--- config.mk ---
export PLATFORM = ihp-sg13g2
export DESIGN_NAME = instr_fetch_unit
export DESIGN_NICKNAME = d
export VERILOG_FILES = /design/src/rtl/instr_fetch_unit.sv
export SDC_FILE = /design/constraint.sdc
export NUM_CORES = 1
export LEC_CHECK = 0
export BUFFER_PORTS_ARGS = -buffer_cell sg13g2_buf_2
export CORE_UTILIZATION = 51
export DETAILED_ROUTE_END_ITERATION = 10
export GPL_TIMING_DRIVEN = 1
export MAX_ROUTING_LAYER = Metal4
export PLACE_DENSITY = 0.76
export SYNTH_ARGS = -nofsm -noshare
export SYNTH_HDL_FRONTEND = slang
export SYNTH_SLANG_ARGS = --single-unit
--- constraint.sdc ---
create_clock -name clk -period 2.6 [get_ports clk]
set_input_delay 0.78 -clock clk [delete_from_list [all_inputs] [get_ports clk]]
set_output_delay 0.78 -clock clk [all_outputs]
set_load 0.03 [all_outputs]
--- src/rtl/instr_fetch_unit.sv ---
// Generic synchronous FIFO with simultaneous push/pop and a synchronous flush.
// Latency: a word pushed in cycle t is visible on head_dat from cycle t+1.
// Backpressure: none internally; the caller never pushes when full or pops when empty.
module ifu_fifo #(
  parameter int WIDTH = 32,
  parameter int DEPTH = 2,
  parameter int CW    = $clog2(DEPTH + 1)
) (
  input  logic             clk,
  input  logic             reset,
  input  logic             flush,
  input  logic             push,
  input  logic [WIDTH-1:0] push_dat,
  input  logic             pop,
  output logic [WIDTH-1:0] head_dat,
  output logic [CW-1:0]    count
);
  localparam int AW = (DEPTH > 1) ? $clog2(DEPTH) : 1;

  logic [WIDTH-1:0] mem [DEPTH];
  logic [AW-1:0]    wr_ptr;
  logic [AW-1:0]    rd_ptr;

  // Pointers wrap explicitly so non-power-of-two depths work.
  function automatic logic [AW-1:0] bump(input logic [AW-1:0] p);
    return (p == AW'(DEPTH - 1)) ? '0 : p + AW'(1);
  endfunction

  // Pointer and occupancy bookkeeping; flush empties the queue in one cycle.
  always_ff @(posedge clk) begin
    if (reset || flush) begin
      wr_ptr <= '0;
      rd_ptr <= '0;
      count  <= '0;
    end else begin
      if (push) wr_ptr <= bump(wr_ptr);
      if (pop)  rd_ptr <= bump(rd_ptr);
      count <= count + CW'(push) - CW'(pop);
    end
  end

  // Storage write; contents need no reset because count gates visibility.
  always_ff @(posedge clk) begin
    if (push && !flush) mem[wr_ptr] <= push_dat;
  end

  assign head_dat = mem[rd_ptr];
endmodule

// Fetch front end: issues imem requests from fetch_pc and buffers returned words for decode.
// Latency: request accepted in cycle t with 1-cycle memory appears on ir in cycle t+2.
// Backpressure: requests are credit-limited by outstanding + buffered <= FIFO_DEPTH; stall holds ir.
module instr_fetch_unit #(
  parameter logic [31:0] RESET_PC   = 32'h0000_0000,
  parameter int          FIFO_DEPTH = 2,
  parameter logic [31:0] NOP_INSTR  = 32'h0000_0013
) (
  input  logic        clk,
  input  logic        reset,
  output logic        imem_req_valid,
  input  logic        imem_req_ready,
  output logic [31:0] imem_req_addr,
  input  logic        imem_rsp_valid,
  input  logic [31:0] imem_rsp_data,
  output logic [31:0] ir,
  output logic        ir_valid,
  output logic [31:0] ir_pc,
  input  logic        stall,
  input  logic        redirect,
  input  logic [31:0] redirect_pc
);
  localparam int CW = $clog2(FIFO_DEPTH + 1);

  typedef struct packed {
    logic [31:0] pc;
    logic [31:0] dat;
  } ibuf_t;

  logic [31:0]   fetch_pc;
  logic [CW-1:0] outstanding;
  logic [CW-1:0] drop_cnt;
  logic [CW-1:0] buf_count;
  logic [CW:0]   credit_used;
  logic [31:0]   tag_pc;
  logic          accept;
  logic          rsp_drop;
  logic          buf_push;
  logic          buf_pop;
  ibuf_t         buf_in;
  ibuf_t         buf_head;

  // Credits cover both in-flight requests (including ones to be dropped) and buffered words,
  // so a returning response always finds room in the instruction buffer.
  assign credit_used    = {1'b0, outstanding} + {1'b0, buf_count};
  assign imem_req_valid = !reset && !redirect && (credit_used < (CW + 1)'(FIFO_DEPTH));
  assign imem_req_addr  = fetch_pc;
  assign accept         = imem_req_valid && imem_req_ready;

  // A response arriving on a redirect cycle belongs to the old path and is discarded too.
  assign rsp_drop = redirect || (drop_cnt != '0);
  assign buf_push = imem_rsp_valid && !rsp_drop;
  assign buf_pop  = (buf_count != '0) && !stall && !redirect;
  assign buf_in   = '{pc: tag_pc, dat: imem_rsp_data};

  // In-order tag queue: its occupancy is exactly the number of outstanding requests.
  ifu_fifo #(.WIDTH(32), .DEPTH(FIFO_DEPTH), .CW(CW)) u_tag_fifo (
    .clk      (clk),
    .reset    (reset),
    .flush    (1'b0),
    .push     (accept),
    .push_dat (fetch_pc),
    .pop      (imem_rsp_valid),
    .head_dat (tag_pc),
    .count    (outstanding)
  );

  // Instruction buffer presented to decode; flushed on redirect.
  ifu_fifo #(.WIDTH($bits(ibuf_t)), .DEPTH(FIFO_DEPTH), .CW(CW)) u_ibuf (
    .clk      (clk),
    .reset    (reset),
    .flush    (redirect),
    .push     (buf_push),
    .push_dat (buf_in),
    .pop      (buf_pop),
    .head_dat (buf_head),
    .count    (buf_count)
  );

  // Fetch PC: redirect overrides, otherwise advance by one word per accepted request.
  always_ff @(posedge clk) begin
    if (reset) begin
      fetch_pc <= RESET_PC;
    end else if (redirect) begin
      fetch_pc <= redirect_pc & ~32'h3;
    end else if (accept) begin
      fetch_pc <= fetch_pc + 32'd4;
    end
  end

  // Count of stale responses still to be discarded after a redirect.
  always_ff @(posedge clk) begin
    if (reset) begin
      drop_cnt <= '0;
    end else if (redirect) begin
      drop_cnt <= outstanding - CW'(imem_rsp_valid);
    end else if (imem_rsp_valid && (drop_cnt != '0)) begin
      drop_cnt <= drop_cnt - CW'(1);
    end
  end

  assign ir_valid = (buf_count != '0);
  assign ir       = ir_valid ? buf_head.dat : NOP_INSTR;
  assign ir_pc    = ir_valid ? buf_head.pc  : 32'h0;
endmodule

==> results.sh, run 1 <==
export IMPL_grt_pass1_vias=8854
export IMPL_worst_ir_drop_vdd_mv=7.36
export IMPL_rsz0062_at_grt="no"
export IMPL_routed_wl_um=36600
export IMPL_yosysWarnings=1
export IMPL_ys_ff_latch=226
export IMPL_end_kind="output port"
export IMPL_yosysUniqueCellTypes=36
export IMPL_layout_common_cells="dfrbpq_1 (226), tiehi (226), buf_2 (169)"
export IMPL_cts_setup_buffers=0
export IMPL_drv_slew=0
export IMPL_total_power_mw=9.59
export IMPL_nWellTaps=0
export IMPL_cap_violations=0
export IMPL_core_sq_mm=0.0380
export IMPL_root_buffer="buf_8"
export IMPL_fmax_ghz=0.442
export IMPL_worst_slack_ps=340
export IMPL_io_pins=168
export IMPL_power_density_mw_per_mm2=389
export IMPL_crit_type="reg -> out"
export IMPL_drt_iter0_drc=464
export IMPL_ant_nets=0
export IMPL_hold_depth=2
export IMPL_dr_pass1_iters=4
export IMPL_final_cells=1536
export IMPL_setup_total_negative_slack_ps=0
export IMPL_die_area_sq_mm=0.0543
export IMPL_grtUsagemetal3=0.148
export IMPL_cts_tree="done"
export IMPL_clk_path_buf_depth=3
export IMPL_vias=8354
export IMPL_seq_area_frac_synth=0.554
export IMPL_die_h_um=233
export IMPL_final_area_sq_mm=0.0247
export IMPL_critPathMaxFanout=8
export IMPL_p_leak_nw=991
export IMPL_dp_cells=1494
export IMPL_place_ws_ps=409
export IMPL_final_core_utilization=0.648
export IMPL_diodes=0
export IMPL_io_buffers=161
export IMPL_n_fill_cell=1868
export IMPL_path_clk_slew_ps=20
export IMPL_gr_usage_metal2=0.210
export IMPL_worstSetupStartpointType="flop"
export IMPL_grt_max_degree=9
export IMPL_setup_violations=0
export IMPL_busiest_layer="Metal2"
export IMPL_drive_gt1_frac=0.145
export IMPL_avgSynthCellArea_sq_um=18.4
export IMPL_required_ps=1820
export IMPL_clkLatencyLatePin_ps=290
export IMPL_period_minus_slack_ps=2260
export IMPL_gp_congestion=0.699
export IMPL_outcome="finished clean"
export IMPL_cp_arrival_ps=1480
export IMPL_die_width_um=233
export IMPL_min_path_type="reg -> reg"
export IMPL_drc=0
export IMPL_row_count=51
export IMPL_slew_headroom=0.843
export IMPL_skew_ps=5.85
export IMPL_use_metal4=0.000641
export IMPL_via_per_inst=5.44
export IMPL_tightestPinTransition_ps=394
export IMPL_dp_hpwl_um=28400
export IMPL_hold_slack_ps=279
export IMPL_cts_buffers=38
export IMPL_ff2ff_path_depth=6
export IMPL_grt_pass1_wl_um=57600
export IMPL_hold_viol_final=0
export IMPL_finalCritPeriodShare=0.869
export IMPL_syn_inst=1087
export IMPL_initial_core_util=0.525
export IMPL_fanout_violations=0
export IMPL_holdBufCountCts=0
export IMPL_grt_use_total=0.122
export IMPL_placed_area_sq_mm=0.0229
export IMPL_cts_repair_resize_count=0
export IMPL_htreeDepth=3
export IMPL_overflow=0
export IMPL_area_growth_pct=23.4
export IMPL_antenna_found_initial=0
export IMPL_detail_route_wl_per_cell_um=23.8
export IMPL_final_nets=1604
export IMPL_syn_area_sq_mm=0.0200
export IMPL_clock_sinks=226
## synthesized netlist by cell type
| master | n | area (sq um) |
|---|---|---|
| o21ai_1 | 63 | 572 |
| nand2b_1 | 68 | 617 |
| or4_1 | 3 | 43.5 |
| inv_1 | 12 | 65.3 |
| buf_1 | 45 | 327 |
| nand4_1 | 12 | 131 |
| xnor2_1 | 8 | 116 |
| and3_1 | 6 | 76.2 |
| nand2_1 | 133 | 965 |
| tiehi | 1 | 7.26 |
| nor4_2 | 4 | 87.1 |
| nor2b_1 | 39 | 354 |
| nor3_1 | 4 | 36.3 |
| tielo | 1 | 7.26 |
| inv_2 | 1 | 7.26 |
| xor2_1 | 2 | 29.0 |
| dfrbpq_1 | 226 | 11100 |
| mux2_1 | 117 | 2120 |
| nand2b_2 | 1 | 14.5 |
| or2_1 | 3 | 27.2 |
| mux2_2 | 2 | 39.9 |
| buf_2 | 27 | 245 |
| nand3b_1 | 1 | 12.7 |
| nand3_1 | 19 | 172 |
| a221oi_1 | 5 | 72.6 |
| and2_1 | 13 | 118 |
| and4_1 | 5 | 72.6 |
| nor4_1 | 5 | 54.4 |
| nor2_2 | 1 | 10.9 |
| buf_8 | 9 | 212 |
| a22oi_1 | 14 | 152 |
| buf_4 | 18 | 261 |
| a21o_1 | 1 | 12.7 |
| and4_2 | 1 | 16.3 |
| nor2_1 | 63 | 457 |
| a21oi_1 | 154 | 1400 |
## routing by layer
metal	part of all wire	wire length [um]
Metal5	0	0
Metal2	0.51	18700
Metal4	0.017	615
Metal3	0.47	17300
## critical path: stages (launching register included)
cell,delay [ps]
dfrbpq_1,230
nor2_1,340
buf_2,220
buf_1,190
a21oi_1,80
buf_2,130
## state kept, by name, summed over array words and instances (netlist names), named ones only
register,count
u_ibuf.mem,124
u_tag_fifo.mem,60
imem_req_addr,30
drop_cnt,2
u_ibuf.count,2
u_tag_fifo.count,2
u_ibuf.rd_ptr,1
u_ibuf.wr_ptr,1
u_tag_fifo.rd_ptr,1
u_tag_fifo.wr_ptr,1
## cell families (layout without fill, tap and decap cells)
group	Yosys count	after routing	share of synthesized area
AOI/OAI and AO/OA	237	237	0.110
xor gates and xnor gates	10	10	0.00726
buffers and inverters	112	333	0.0559
DFF	226	226	0.554
muxes	119	119	0.108
other	2	230	0.000726
and+or+nand+nor	381	381	0.163
## final cells by class
cell class | count | area, sq um | area share
Clock buffer | 42 | 1710 | 0.0693
Inverter | 13 | 72.6 | 0.00294
Multi-Input combinational cell | 747 | 7780 | 0.316
Sequential cell | 226 | 11100 | 0.449
Tie cell | 230 | 1670 | 0.0677
Timing Repair Buffer | 278 | 2350 | 0.0952
## path summary, 6_finish.rpt
check,startpoint,to,slack [ps]
worst max-delay path,u_ibuf.count[1],ir[24],340
worst min-delay path,u_tag_fifo.mem[1][24],u_tag_fifo.mem[1][24],280
worst max register to register,imem_req_addr[4],imem_req_addr[30],960
worst min register to register,u_tag_fifo.mem[1][24],u_tag_fifo.mem[1][24],280
## report_power, final
part	switching (mW)	internal [mW]
logic	0.425	0.403
registers	0.206	5.43
clock network	1.02	2.09
Power figures use the tool's default switching activity.
==> run 2: changes to the inputs <==
Settings changed: PLACE_DENSITY 0.76 to 0.83.
==> results.sh, run 2 (synthesized netlist as in run 1, its figures left out) <==
export IMPL_outcome="finished clean"
export IMPL_slew_headroom=0.832
export IMPL_via_per_inst=5.61
export IMPL_setup_violations=0
export IMPL_holdBufCountCts=0
export IMPL_rsz0062_at_grt="no"
export IMPL_initial_core_util=0.525
export IMPL_n_fill_cell=1756
export IMPL_setup_total_negative_slack_ps=0
export IMPL_io_pins=168
export IMPL_fmax_ghz=0.429
export IMPL_path_clk_slew_ps=20
export IMPL_routed_wl_um=38700
export IMPL_critPathLaunch="u_ibuf.count[1]"
export IMPL_cap_violations=0
export IMPL_row_count=51
export IMPL_core_sq_mm=0.0380
export IMPL_grt_pass1_wl_um=60800
export IMPL_largest_reg_flops=124
export IMPL_crit_type="reg -> out"
export IMPL_ff2ff_path_depth=5
export IMPL_drt_iter0_drc=561
export IMPL_skew_ps=12.0
export IMPL_largest_register="u_ibuf.mem"
export IMPL_hold_viol_final=0
export IMPL_area_growth_pct=24.4
export IMPL_overflow=0
export IMPL_final_nets=1614
export IMPL_root_buffer="buf_8"
export IMPL_seq_area_sq_mm=0.0111
export IMPL_hold_slack_ps=279
export IMPL_drv_slew=0
export IMPL_finalCritPeriodShare=0.896
export IMPL_clock_sinks=226
export IMPL_cpPeakStageDelay_ps=370
export IMPL_multi_input_area_sq_mm=0.00778
export IMPL_crit_buf_inv=4
export IMPL_dp_cells=1504
export IMPL_critPathMaxFanout=8
export IMPL_end_kind="output port"
export IMPL_die_width_um=233
export IMPL_cp_slowest_cell="nor2_1"
export IMPL_grt_use_total=0.130
export IMPL_detail_route_wl_per_cell_um=25.1
export IMPL_gp_congestion=0.675
export IMPL_worst_ir_drop_vdd_mv=8.19
export IMPL_critPathTopFamily="buffers and inverters"
export IMPL_die_h_um=233
export IMPL_clkLatencyLatePin_ps=290
export IMPL_drive_gt1_frac=0.151
export IMPL_final_cells=1546
export IMPL_period_minus_slack_ps=2330
export IMPL_antenna_found_initial=0
export IMPL_ant_nets=0
export IMPL_grt_max_degree=9
export IMPL_htreeDepth=3
export IMPL_cts_tree="done"
export IMPL_min_path_type="reg -> reg"
export IMPL_power_density_mw_per_mm2=387
export IMPL_cts_repair_resize_count=0
export IMPL_grt_pass1_vias=9023
export IMPL_diodes=0
export IMPL_io_buffers=161
export IMPL_dp_hpwl_um=30200
export IMPL_path_cells="nor2_1, buf_8, buf_1, buf_8, a21oi_1, buf_2"
export IMPL_cp_arrival_ps=1550
export IMPL_cts_buffers=38
export IMPL_hold_depth=2
export IMPL_worstSetupStartpointType="flop"
export IMPL_cp_common_cell="buf_8"
export IMPL_cp_num_cells=6
export IMPL_r2r_end="imem_req_addr[30]"
export IMPL_p_leak_nw=1000
export IMPL_die_area_sq_mm=0.0543
export IMPL_clk_path_buf_depth=3
export IMPL_nWellTaps=0
export IMPL_required_ps=1820
export IMPL_layout_common_cells="dfrbpq_1 (226), tiehi (226), buf_2 (169)"
export IMPL_rr_startpoint="imem_req_addr[5]"
export IMPL_dr_pass1_iters=4
export IMPL_fanout_violations=0
export IMPL_tightestPinTransition_ps=422
export IMPL_cts_setup_buffers=0
export IMPL_vias=8678
export IMPL_r2r_setup_slack_ps=730
export IMPL_cp_endpoint="ir_pc[8]"
export IMPL_drc=0
-- run 2: cell count changes in the layout (fill, tap and decap cells not counted), sizes merged --
cell | previous run | this run
buf | 320 | 330
-- run 2: layout make-up --
type / count / area share
multi-input combinational: 747 / 0.313
inverter: 13 / 0.00292
clock buffer: 42 / 0.0687
tie: 230 / 0.0671
sequential: 226 / 0.445
timing repair buffer: 288 / 0.103
-- run 2: worst min path at each step --
stage,start,to,slack [ps]
after detailed placement,u_tag_fifo.mem[0][8],u_tag_fifo.mem[0][8],270
after CTS,u_tag_fifo.mem[0][8],u_tag_fifo.mem[0][8],280
after global placement,u_tag_fifo.mem[0][8],u_tag_fifo.mem[0][8],270
after floorplan,u_tag_fifo.mem[0][19],u_tag_fifo.mem[0][19],260
after global routing,u_ibuf.mem[1][35],u_ibuf.mem[1][35],300
final,u_tag_fifo.mem[0][8],u_tag_fifo.mem[0][8],280
-- run 2: worst reg2reg max path, delay by kind of cell (launching register included) --
family	cells	stage delay, ps
multiplexers	1	200
AND/OR/NAND/NOR	4	1260
flip-flops	1	290
-- run 2: metal layers --
| layer | track usage | wire, um | share of wire | vias up |
|---|---|---|---|---|
| Metal1 | - | - | - | 4576 |
| Metal2 | 0.236 | 20700 | 0.53 | 3900 |
| Metal3 | 0.148 | 17100 | 0.44 | 202 |
| Metal4 | 0.000561 | 947 | 0.024 | 0 |
| Metal5 | - | 0 | 0 | - |
-- run 2: power breakdown --
group / internal [mW] / total [mW] / switching [mW]
clock: 2.09 / 3.12 / 1.02
combinational: 0.410 / 0.852 / 0.442
sequential: 5.43 / 5.64 / 0.210
total: 7.94 / 9.61 / 1.68
-- run 2: through the flow --
stage	utilization	area [sq um]	setup WS, ps	total power [mW]
floorplan	-	21600	607	6.24
detailed placement	0.609	23200	447	6.51
global route	0.654	24900	81.4	9.90
CTS	0.654	24900	173	9.63
finish	0.654	24900	272	9.61
global placement	0.609	23100	487	6.46
==> run 3: changes to the inputs <==
Settings changed: ABC_AREA set to 1, PLACE_DENSITY 0.83 to 0.75, RECOVER_POWER set to 100.
==> results.sh, run 3 <==
export IMPL_row_count=50
export IMPL_final_cells=1636
export IMPL_layout_common_cells="tiehi (226), dfrbpq_1 (225), buf_2 (168)"
export IMPL_ant_nets=0
export IMPL_clkLatencyLatePin_ps=290
export IMPL_seq_area_frac_synth=0.578
export IMPL_net_switching_power_mw=1.84
export IMPL_drv_slew=0
export IMPL_worstSetupStartpointType="flop"
export IMPL_largest_reg_flops=124
export IMPL_cts_buffers=38
export IMPL_path_clk_slew_ps=30
export IMPL_area_growth_pct=27.6
export IMPL_hp_start="u_ibuf.mem[1][60]"
export IMPL_use_metal4=0
export IMPL_required_ps=2770
export IMPL_power_density_mw_per_mm2=414
export IMPL_fmax_ghz=0.402
export IMPL_clock_power_share=0.308
export IMPL_cpPeakStageDelay_ps=200
export IMPL_die_width_um=229
export IMPL_cp_common_cell="nor3_2"
export IMPL_detail_route_wl_per_cell_um=21.8
export IMPL_hold_slack_ps=287
export IMPL_synth_top_flop_cell="dfrbpq_1"
export IMPL_skew_ps=6.85
export IMPL_die_area_sq_mm=0.0524
export IMPL_cp_arrival_ps=2660
export IMPL_netlist_top_cells_area="dfrbpq_1 (58%), a21oi_1 (7.3%), mux2_1 (5.7%)"
export IMPL_n_fill_cell=1780
export IMPL_final_area_sq_mm=0.0245
export IMPL_ff2ff_path_depth=17
export IMPL_worst_slack_ps=110
export IMPL_io_pins=168
export IMPL_rsz0062_at_grt="yes"
export IMPL_yosysUniqueCellTypes=24
export IMPL_crit_type="reg -> reg"
export IMPL_finalCritPeriodShare=0.958
export IMPL_drive_gt1_frac=0.136
export IMPL_grt_max_degree=9
export IMPL_r2r_end="imem_req_addr[29]"
export IMPL_critPathMaxFanout=4
export IMPL_busiest_layer="Metal2"
export IMPL_place_ws_ps=-18.9
export IMPL_grt_pass1_vias=9057
export IMPL_routed_wl_um=35600
export IMPL_hold_end="u_ibuf.mem[1][60]"
export IMPL_ys_ff_latch=226
export IMPL_gr_usage_metal2=0.210
export IMPL_worst_ir_drop_vdd_mv=9.16
export IMPL_syn_inst=1145
export IMPL_yosysTopAreaCellShare=0.578
export IMPL_end_kind="flop"
export IMPL_dp_hpwl_um=27800
export IMPL_initial_core_util=0.524
export IMPL_htreeDepth=3
export IMPL_diodes=0
export IMPL_grt_use_total=0.122
export IMPL_clock_sinks=226
export IMPL_synthTopCellsByCount="dfrbpq_1 (226), a21oi_1 (155), nor2_1 (145)"
export IMPL_final_nets=1704
export IMPL_outcome="finished clean"
export IMPL_switching_share=0.181
export IMPL_hold_viol_final=0
export IMPL_p_leak_nw=907
export IMPL_seq_power_share=0.593
export IMPL_fanout_violations=0
export IMPL_drt_iter0_drc=353
export IMPL_gp_congestion=0.701
export IMPL_yosysWarnings=1
export IMPL_holdBufCountCts=0
export IMPL_period_minus_slack_ps=2490
export IMPL_tightestPinTransition_ps=286
export IMPL_vias=8627
export IMPL_min_path_type="reg -> reg"
export IMPL_largest_register="u_ibuf.mem"
export IMPL_internal_power_mw=8.30
export IMPL_io_buffers=161
export IMPL_nWellTaps=0
export IMPL_rr_startpoint="imem_req_addr[2]"
export IMPL_grtUsagemetal3=0.148
export IMPL_placed_area_sq_mm=0.0226
export IMPL_dp_cells=1575
export IMPL_syn_area_sq_mm=0.0192
export IMPL_overflow=0
export IMPL_dr_pass1_iters=5
export IMPL_antenna_found_initial=0
export IMPL_setup_violations=0
export IMPL_drc=0
export IMPL_yosysMostFrequentCell="dfrbpq_1"
export IMPL_slew_headroom=0.886
export IMPL_yosys_area_top_type="dfrbpq_1"
export IMPL_multi_input_area_sq_mm=0.00670
export IMPL_cp_slowest_cell="nand4_1"
export IMPL_path_cells="nand3_1, nor3_2, nand4_1, buf_4, nor3_2, nand4_1, nor3_2, nand4_1, nor3_2, nand4_1, buf_2, nor3_2, buf_1, nand3_1, nand2_1, nand3_1, a21oi_2"
export IMPL_hold_depth=2
export IMPL_cts_tree="done"
export IMPL_clk_path_buf_depth=3
export IMPL_grt_pass1_wl_um=55600
export IMPL_r2r_setup_slack_ps=110
export IMPL_final_common_cell="tiehi"
export IMPL_avgSynthCellArea_sq_um=16.7
export IMPL_core_sq_mm=0.0366
export IMPL_seq_area_sq_mm=0.0111
export IMPL_die_h_um=229
export IMPL_p_comb_frac=0.099
export IMPL_via_per_inst=5.27
export IMPL_cap_violations=0
export IMPL_root_buffer="buf_8"
==> run 3: cells by family after synthesis <==
kind of cell | synth area share
compound gates | 0.160
xor+xnor | 0.00681
buf+inv | 0.0726
mux | 0.0568
flops | 0.578
simple gates | 0.125
other cells | 0.000757
==> run 3: routing by layer <==
layer   up-vias  part of all wire  routed length [um]
Metal2     3790              0.52               18500
Metal1     4743                 -                   -
Metal4        0             0.014                 511
Metal3       94              0.47               16600
Metal5        -                 0                   0
==> run 3: final cells by class <==
type	count	share of cell area
clock buffer	42	0.0699
inverter	141	0.0314
multi-input combinational	692	0.274
sequential	226	0.453
tie	230	0.0683
timing repair buffer	305	0.104
==> run 3: worst max-delay path by stage <==
stage,start,endpoint,slack (ps),cells after the start
2_1_floorplan,imem_req_addr[4],imem_req_addr[31],160,14
3_3_place_gp,imem_req_addr[2],imem_req_addr[31],70,14
3_5_place_dp,imem_req_addr[2],imem_req_addr[31],-20,14
4_1_cts,imem_req_addr[2],imem_req_addr[31],30,15
5_1_grt,imem_req_addr[2],imem_req_addr[29],-90,17
6_report,imem_req_addr[2],imem_req_addr[29],110,17
==> run 3: power by group through the flow <==
stage / logic [mW] / registers [mW] / clock network (mW)
2_1_floorplan: 0.721 / 5.99 / 0
3_3_place_gp: 0.955 / 6.02 / 0
3_5_place_dp: 0.999 / 6.05 / 0
4_1_cts: 1.01 / 6.02 / 3.15
5_1_grt: 1.15 / 6.06 / 3.26
6_report: 1.01 / 6.01 / 3.12
==> run 3: repair_timing <==
action,in CTS,in global routing
endpoints found under the hold margin,0,0
pin swaps,3,12
endpoints found under the setup margin,4,6
setup buffers,2,17
resized for setup,0,4
==> run 3: worst max-delay path, delay by kind of cell (launching register included) <==
| family | cells | cell delay (ps) |
|---|---|---|
| AO/OA/AOI/OAI | 1 | 70 |
| flip-flops | 1 | 180 |
| AND/OR/NAND/NOR | 13 | 1750 |
| buffers and inverters | 3 | 350 |
==> run 3: metrics by stage <==
stage                     power (mW)  setup TNS [ps]   util
after floorplan                 6.71               0      -
after global placement          6.98               0  0.618
after detailed placement        7.05           -38.2  0.618
after CTS                       10.2               0  0.665
after global routing            10.5            -259  0.669
final                           10.1               0  0.669
